--- src/rtl/avalon_pwm_pkg.sv ---
// Shared register map and bit positions for the multi-channel Avalon PWM block.
package avalon_pwm_pkg;

   // Word offsets of the register map
   localparam int unsigned OFS_CTRL    = 32'd0;
   localparam int unsigned OFS_PERIOD  = 32'd1;
   localparam int unsigned OFS_POL     = 32'd2;
   localparam int unsigned OFS_STATUS  = 32'd3;
   localparam int unsigned OFS_DUTY0   = 32'd4;

   // CTRL bit positions
   localparam int unsigned CTRL_RUN    = 32'd0;
   localparam int unsigned CTRL_COMMIT = 32'd1;
   localparam int unsigned CTRL_IRQ_EN = 32'd2;

   // STATUS bit positions
   localparam int unsigned STAT_WRAP   = 32'd0;
   localparam int unsigned STAT_PEND   = 32'd1;

endpackage

--- src/rtl/avalon_pwm_multi_channel.sv ---
// One PWM channel: active duty register loaded at the shared load point,
// unsigned compare against the shared counter, polarity XOR, output flop.
module pwm_channel #(
   parameter int CNT_W = 8
) (
   input  logic             clk,
   input  logic             reset,
   input  logic             load_i,
   input  logic [CNT_W-1:0] duty_sh_i,
   input  logic             run_i,
   input  logic [CNT_W-1:0] cnt_i,
   input  logic             pol_i,
   output logic             pwm_o
);

   logic [CNT_W-1:0] duty_a_q;
   logic [CNT_W-1:0] duty_a_d;
   logic             pwm_q;
   logic             pwm_d;

   // Take the shadow duty only at the load point so a period never sees a partial update
   always_comb begin
      duty_a_d = duty_a_q;
      if (load_i) begin
         duty_a_d = duty_sh_i;
      end else begin
         duty_a_d = duty_a_q;
      end
   end

   // Active while counter is below duty; polarity flips the idle/active levels
   always_comb begin
      pwm_d = (run_i & (cnt_i < duty_a_q)) ^ pol_i;
   end

   // Active duty and registered output
   always_ff @(posedge clk or posedge reset) begin
      if (reset) begin
         duty_a_q <= {CNT_W{1'b0}};
         pwm_q    <= 1'b0;
      end else begin
         duty_a_q <= duty_a_d;
         pwm_q    <= pwm_d;
      end
   end

   assign pwm_o = pwm_q;

endmodule

--- src/rtl/avalon_pwm_multi.sv ---
// Multi-channel PWM with Avalon-MM slave: shadowed period/duty committed at
// period wrap, per-channel polarity, sticky wrap flag and level interrupt.
module avalon_pwm_multi
   import avalon_pwm_pkg::*;
#(
   parameter int N_CH   = 6,
   parameter int CNT_W  = 8,
   parameter int ADDR_W = 4
) (
   input  logic              clk,
   input  logic              reset,
   input  logic [ADDR_W-1:0] avs_address,
   input  logic              avs_write,
   input  logic [31:0]       avs_writedata,
   input  logic              avs_read,
   output logic [31:0]       avs_readdata,
   output logic [N_CH-1:0]   pwm_out,
   output logic              irq
);

   logic             run_q, run_d;
   logic             irq_en_q, irq_en_d;
   logic [CNT_W-1:0] period_sh_q, period_sh_d;
   logic [N_CH-1:0]  pol_q, pol_d;
   logic [CNT_W-1:0] duty_sh_q [N_CH];
   logic [CNT_W-1:0] duty_sh_d [N_CH];
   logic             pending_q, pending_d;
   logic             wrap_q, wrap_d;
   logic [CNT_W-1:0] cnt_q, cnt_d;
   logic [CNT_W-1:0] period_a_q, period_a_d;
   logic             irq_q, irq_d;
   logic [31:0]      rdata_q, rdata_d;

   logic             wr_ctrl_s, wr_status_s, commit_s;
   logic             at_end_s, load_s;
   logic [31:0]      rd_s;
   logic [N_CH-1:0]  pwm_s;
   logic             unused_wdata_s;

   assign unused_wdata_s = ^avs_writedata;

   // Address decode and the shared load point
   always_comb begin
      wr_ctrl_s   = avs_write & (avs_address == ADDR_W'(OFS_CTRL));
      wr_status_s = avs_write & (avs_address == ADDR_W'(OFS_STATUS));
      commit_s    = wr_ctrl_s & avs_writedata[CTRL_COMMIT];
      at_end_s    = run_q & (cnt_q == period_a_q);
      load_s      = pending_q & (at_end_s | ~run_q);
   end

   // Shadow register writes; bits above each field width are dropped
   always_comb begin
      run_d       = run_q;
      irq_en_d    = irq_en_q;
      period_sh_d = period_sh_q;
      pol_d       = pol_q;
      duty_sh_d   = duty_sh_q;
      if (wr_ctrl_s) begin
         run_d    = avs_writedata[CTRL_RUN];
         irq_en_d = avs_writedata[CTRL_IRQ_EN];
      end else begin
         run_d    = run_q;
         irq_en_d = irq_en_q;
      end
      if (avs_write && (avs_address == ADDR_W'(OFS_PERIOD))) begin
         period_sh_d = avs_writedata[CNT_W-1:0];
      end else begin
         period_sh_d = period_sh_q;
      end
      if (avs_write && (avs_address == ADDR_W'(OFS_POL))) begin
         pol_d = avs_writedata[N_CH-1:0];
      end else begin
         pol_d = pol_q;
      end
      for (int i = 0; i < N_CH; i++) begin
         if (avs_write && (avs_address == ADDR_W'(OFS_DUTY0 + i))) begin
            duty_sh_d[i] = avs_writedata[CNT_W-1:0];
         end else begin
            duty_sh_d[i] = duty_sh_q[i];
         end
      end
   end

   // Pending, counter, active period, wrap flag and irq next state
   always_comb begin
      pending_d  = pending_q;
      cnt_d      = cnt_q;
      period_a_d = period_a_q;
      wrap_d     = wrap_q;
      // a commit landing on a load cycle must survive for the next load
      if (commit_s) begin
         pending_d = 1'b1;
      end else if (load_s) begin
         pending_d = 1'b0;
      end else begin
         pending_d = pending_q;
      end
      if (!run_q) begin
         cnt_d = {CNT_W{1'b0}};
      end else if (at_end_s) begin
         cnt_d = {CNT_W{1'b0}};
      end else begin
         cnt_d = cnt_q + {{(CNT_W-1){1'b0}}, 1'b1};
      end
      if (load_s) begin
         period_a_d = period_sh_q;
      end else begin
         period_a_d = period_a_q;
      end
      // a wrap in the same cycle as a W1C keeps the flag set
      if (at_end_s) begin
         wrap_d = 1'b1;
      end else if (wr_status_s && avs_writedata[STAT_WRAP]) begin
         wrap_d = 1'b0;
      end else begin
         wrap_d = wrap_q;
      end
      irq_d = wrap_q & irq_en_q;
   end

   // Readback of shadow values; unmapped addresses read 0
   always_comb begin
      rd_s = 32'd0;
      case (avs_address)
         ADDR_W'(OFS_CTRL): begin
            rd_s[CTRL_RUN]    = run_q;
            rd_s[CTRL_IRQ_EN] = irq_en_q;
         end
         ADDR_W'(OFS_PERIOD): rd_s = 32'(period_sh_q);
         ADDR_W'(OFS_POL):    rd_s = 32'(pol_q);
         ADDR_W'(OFS_STATUS): begin
            rd_s[STAT_WRAP] = wrap_q;
            rd_s[STAT_PEND] = pending_q;
         end
         default: begin
            for (int i = 0; i < N_CH; i++) begin
               rd_s = rd_s | ((avs_address == ADDR_W'(OFS_DUTY0 + i)) ? 32'(duty_sh_q[i]) : 32'd0);
            end
         end
      endcase
      rdata_d = avs_read ? rd_s : 32'd0;
   end

   // All block state
   always_ff @(posedge clk or posedge reset) begin
      if (reset) begin
         run_q       <= 1'b0;
         irq_en_q    <= 1'b0;
         period_sh_q <= {CNT_W{1'b0}};
         pol_q       <= {N_CH{1'b0}};
         for (int i = 0; i < N_CH; i++) begin
            duty_sh_q[i] <= {CNT_W{1'b0}};
         end
         pending_q   <= 1'b0;
         wrap_q      <= 1'b0;
         cnt_q       <= {CNT_W{1'b0}};
         period_a_q  <= {CNT_W{1'b0}};
         irq_q       <= 1'b0;
         rdata_q     <= 32'd0;
      end else begin
         run_q       <= run_d;
         irq_en_q    <= irq_en_d;
         period_sh_q <= period_sh_d;
         pol_q       <= pol_d;
         duty_sh_q   <= duty_sh_d;
         pending_q   <= pending_d;
         wrap_q      <= wrap_d;
         cnt_q       <= cnt_d;
         period_a_q  <= period_a_d;
         irq_q       <= irq_d;
         rdata_q     <= rdata_d;
      end
   end

   for (genvar g = 0; g < N_CH; g++) begin : g_ch
      pwm_channel #(.CNT_W(CNT_W)) u_ch (
         .clk       (clk),
         .reset     (reset),
         .load_i    (load_s),
         .duty_sh_i (duty_sh_q[g]),
         .run_i     (run_q),
         .cnt_i     (cnt_q),
         .pol_i     (pol_q[g]),
         .pwm_o     (pwm_s[g])
      );
   end

   assign pwm_out      = pwm_s;
   assign irq          = irq_q;
   assign avs_readdata = rdata_q;

endmodule
--- config.mk ---
export PLATFORM = asap7
export DESIGN_NAME = avalon_pwm_multi
export DESIGN_NICKNAME = d
export VERILOG_FILES = /design/src/rtl/avalon_pwm_pkg.sv /design/src/rtl/avalon_pwm_multi_channel.sv /design/src/rtl/avalon_pwm_multi.sv
export SDC_FILE = /design/constraint.sdc
export NUM_CORES = 1
export LEC_CHECK = 0
export BUFFER_PORTS_ARGS = -buffer_cell BUFx2_ASAP7_75t_R
export CORE_ASPECT_RATIO = 0.8
export CORE_MARGIN = 1
export CORE_UTILIZATION = 50
export CORNER = BC
export DETAILED_ROUTE_END_ITERATION = 8
export PLACE_DENSITY_LB_ADDON = 0.2
export SLEW_MARGIN = 20
export SYNTH_ARGS = -nofsm -noshare
export SYNTH_HDL_FRONTEND = slang
export SYNTH_SLANG_ARGS = --single-unit
--- constraint.sdc ---
# times in ps, capacitances in fF
create_clock -name clk -period 335 [get_ports clk]
set_clock_uncertainty 20 [all_clocks]
set_input_delay 83.75 -clock clk [delete_from_list [all_inputs] [get_ports clk]]
set_output_delay 83.75 -clock clk [all_outputs]
set_load 0.5 [all_outputs]
======== Word-level counts from Yosys, hierarchy flattened ========
Cells that the tools add are included.
word-level totals
  word-level logic and storage cells ...... 100
  register bits after elaboration ......... 169
  output and inout bits ................... 39
  bits of input ports ..................... 40
cells by class
  equality and inequality tests ........... 10
  add/subtract/negate cells ............... 1
  bitwise logic cells ..................... 25
  multiplexer cells ....................... 17
  reduce and logical (&&, ||, !) cells .... 13
  magnitude comparators ................... 6
operator list
  kind                 count
  $mux 8               8
  $lt 8x8->1           6
  $or 8x8->8           5
  $mux 32              1
  $eq 4x3->1 const B   4
  $pmux 5 s3           1
  $and 1x1->1          12
  $pmux 1 s4           3
  $logic_and 1x1->1    9
  $add 8x1->8 const B  1
  $eq 4x2->1 const B   2
  $eq 4x4->1 const B   2
  $eq 8x8->1           1
  $xor 1x1->1          6
  $eq 4x1->1 const B   1
  $logic_not 4->1      1
  $mux 1               4
  $reduce_bool 2->1    2
  $reduce_or 2->1      1
  $not 1->1            1
  $or 1x1->1           1

======== Longest topological paths before layout ========
  word-level depth ........................ 9
  mapped depth ............................ 9
  depth with buffers taken out ............ 5

======== Cells and area by module ========
A second synthesis with hierarchy kept.
unflattened totals
  cells, all modules ...................... 862
  area total of the unflattened synthesis .. 126.656 um^2
by module, submodules not included
  module            cells each  seq. area each (um^2)  instances  area each (um^2)
  avalon_pwm_multi  508         34.496                 1          73.294
  pwm_channel       59          3.412                  6          8.894

======== Worst setup path before layout ========
No wires, ideal clock.
  path kind ............................... in2reg
  start point ............................. input port avs_address[1]
  end point ............................... register duty_sh_q[24] (netlist bit)
  path buffers ............................ 4
  library setup time ...................... 14.7 ps
  arrival ................................. 229.8 ps
  slack ................................... 70.6 ps
  data required time ...................... 300.3 ps
  cell stages on the path ................. 9
  cell sequence ........................... BUFx3 > INVx2 > OR4x1 > BUFx3 > OR2x2 > BUFx4f > BUFx4f > NAND2x1 > OA21x2
on the way
  cells in the longest elaborated chain, start to end .. 2
RTL lines
  what                            line                     RTL
  start: declaration              avalon_pwm_multi.sv:12   input logic [ADDR_W-1:0] avs_address,
  $eq 4x3->1                      avalon_pwm_multi.sv:76   if (avs_write && (avs_address == ADDR_W'(OFS_DUTY0 + i))) begin
  $logic_and 1x1->1               avalon_pwm_multi.sv:76
  end signal: indexed assignment  avalon_pwm_multi.sv:152  duty_sh_q[i] <= {CNT_W{1'b0}};
  end signal: assignment          avalon_pwm_multi.sv:165  duty_sh_q <= duty_sh_d;
  end: declaration                avalon_pwm_multi.sv:25   logic [CNT_W-1:0] duty_sh_q [N_CH];
Every way passes these cells.
A chain may end at the register's enable or synchronous reset.

======== Worst setup path after layout ========
  start point ............................. register cnt_q[2]
  end point ............................... register g_ch[2].u_ch.duty_a_q[2]
on the way
  cells in the longest elaborated chain, start to end .. 4
RTL lines
  what                      line                            RTL
  start: declaration        avalon_pwm_multi.sv:29          logic [CNT_W-1:0] cnt_q, cnt_d;
  start signal: assignment  avalon_pwm_multi.sv:156         cnt_q <= {CNT_W{1'b0}};
  start signal: assignment  avalon_pwm_multi.sv:168         cnt_q <= cnt_d;
  $eq 8x8->1                avalon_pwm_multi.sv:47          at_end_s = run_q & (cnt_q == period_a_q);
  $and 1x1->1               avalon_pwm_multi.sv:47
  $or 1x1->1                avalon_pwm_multi.sv:48          load_s = pending_q & (at_end_s | ~run_q);
  $and 1x1->1               avalon_pwm_multi.sv:48
  end signal: assignment    avalon_pwm_multi_channel.sv:39  duty_a_q <= {CNT_W{1'b0}};
  end signal: assignment    avalon_pwm_multi_channel.sv:42  duty_a_q <= duty_a_d;
  end: declaration          avalon_pwm_multi_channel.sv:16  logic [CNT_W-1:0] duty_a_q;
Every way passes these cells.

==> metrics <==
post-synthesis cell area=between 100 and 150 um2; wirelength, routed=about 3000 um; Die Y=around 17 um; GR Util All Layers=0.1100; largest net degree at the start of global routing=58; Max Cap Viol=0; CP Capture Type=flip-flop; Tot Pwr=around 4 mW; Hold Vio Cnt, Final=0; Yosys Warn Count=1; nets@finish=1145; Yosys reg bits=145; unrepaired setup endpoints after global routing=no; status=finished clean; Cells after Synth=970; Setup TNS=0 ps; crit path DAT=319 ps; wire length per cell=2.511 um; Layout area overhead=9.601%; vias in the first global route=7985; Yosys top cell area share=0.4146; Avg Synthesized Cell Area=0.1367 um2; antenna-violating nets left=0; Post-CTS Setup Bufs=0; maximum VDD drop=13230 uV; Num CTS Buffers=17; fin crit share=0.8426; CP Class=reg -> reg; commonest cells in the netlist=NAND2x1 (243), DFFASRHQNx1 (145), OA211x2 (81); post-CTS sizing=0; Num Clock Sinks=145; CP required=372 ps; first-pass GRT wire length=4575 um; CTS tree=done; final worst slack=52.73 ps; synth top area cells=DFFASRHQNx1 (41%), NAND2x1 (16%), OA211x2 (7.1%); max-slew violation count=0; Pleak=77.14 nW; Die W=20.21 um; port bufs=30; global placer's final weighted congestion=0.5750; Avg Vias per Cell=7.796; share of layout cells above drive strength 1=0.2811; Startpoint Class=flip-flop; DP HPWL=around 2200 um; Worst Hold Class=in -> async; Clock transition at path regs=13 ps; power per cell area=27220 nW/um2; worst reg2reg path depth=6; drt drc=0; Worst-Margin Slew=140.1 ps; vias post-DR=9535; 1st-pass router iterations=4; CP Max Fanout=49; cts hold-fix bufs=0; post-synthesis sequential area ratio=0.4146; Async S/R FF share, synth=1.000; die footprint=334.7 um2; Initial Util=0.5106; Final min period=around 280 ps; Max clock buf depth=2; io pins=79; core box area=259.6 um2; clock latency on the worst-skew pair=between 60 and 70 ps; most frequent cell after synthesis=NAND2x1; H-tree levels=4; diode count=0; cell taking the most area after synthesis=DFFASRHQNx1; Root Buffer=BUFx4; fillers=between 1k and 1.5k; initial detailed-routing violation count=240; relative slew slack=0.5621; ys flop type=DFFASRHQNx1; fmax=3543 MHz; Setup WS pre-CTS=50.33 ps; total grt overflow=0; row count=53; Synth cell types=37; final count of negative-setup-slack endpoints=0
## critical path, cell delays in order, from the launching register on
cell	delay [ps]
DFFASRHQNx1	63
INVx2	34
OA22x2	26
AND4x2	29
AOI21x1	11
BUFx3	38
OA211x2	36
## per-stage QoR
| step | instances | utilization | hold slack (ps) | cell area (um2) |
|---|---|---|---|---|
| floorplan | 1137 | - | 20.09 | 139.9 |
| detailed placement | 1192 | 0.5363 | 23.19 | 139.3 |
| finish | 1223 | 0.5596 | 14.25 | 145.3 |
| CTS | 1223 | 0.5596 | 12.83 | 145.3 |
| global placement | 1192 | 0.5363 | 22.61 | 139.3 |
| global route | 1223 | 0.5596 | 10.75 | 145.3 |
## path summary, 6_finish.rpt
check | from | to | slack [ps]
worst min-delay path | reset | avs_readdata[4] | 14
max in group asynchronous | reset | g_ch[0].u_ch.duty_a_q[0] | 199
worst max register to register | cnt_q[2] | g_ch[2].u_ch.duty_a_q[2] | 53
min in group clk | avs_read | avs_readdata[4] | 15
worst max-delay path | cnt_q[2] | g_ch[2].u_ch.duty_a_q[2] | 53
worst min register to register | wrap_q | wrap_q | 24
## state kept, by name (all words and copies together), names as in the netlist
| register | flops |
|---|---|
| pol_q | 6 |
| period_a_q | 8 |
| cnt_q | 8 |
| period_sh_q | 8 |
| g_ch.u_ch.duty_a_q | 48 |
| wrap_q | 1 |
| pending_q | 1 |
| irq | 1 |
| avs_readdata | 8 |
| irq_en_q | 1 |
| duty_sh_q | 48 |
| run_q | 1 |
| g_ch.u_ch.pwm_o | 6 |
## final cells by class
type	instances	area, um2	area share
inverters	62	2.858	0.01967
clock buffers	24	4.709	0.03241
well taps	106	3.091	0.02127
clock inverters	7	1.341	0.009231
repair buffers	56	4.753	0.03271
multi-input cells	654	66.19	0.4555
tie cells	169	7.392	0.05087
flip-flops and latches	145	54.97	0.3783
## cells by family after synthesis
| logic type | Yosys count | synth area share |
|---|---|---|
| AND/OR/NAND/NOR | 343 | 0.2309 |
| AO/OA/AOI/OAI | 291 | 0.2448 |
| buffers and inverters | 169 | 0.08545 |
| flip-flops | 145 | 0.4146 |
| XOR/XNOR | 17 | 0.02057 |
| adder cells (fa/ha/maj) | 3 | 0.002969 |
| other | 2 | 0.0006598 |
## power breakdown
group / total [mW] / internal [mW] / switching [mW]
Sequential: 1.20 / 0.883 / 0.321
Combinational: 2.06 / 1.05 / 1.02
Clock: 0.689 / 0.405 / 0.284
## cell usage in the layout (no fill, tap or decap), drive strengths merged, types with 9 or more instances in the layout
cell type and n:
OR3 18, OA21 70, OA211 81, NAND2 243, NOR2 18, OR4 12
AND3 11, BUF 80, INV 66, OAI22 9, OR2 18, TIELO 24
AO21 71, AOI22 9, AND2 10, XNOR2 16, DFFASRHQN 145, AO22 12
OA22 13, OAI21 10, TIEHI 145
## routing by layer
layer  up-vias  routed length, um  GRT usage
M1        3371                  -          -
M2        5433               1255     0.2971
M3         683               1429     0.2020
M4          48                352    0.02582
M5           0                 34    0.01691
M6           0                  0          0
M7           -                  0          0
No activity file was read; power rests on OpenSTA's default activity.
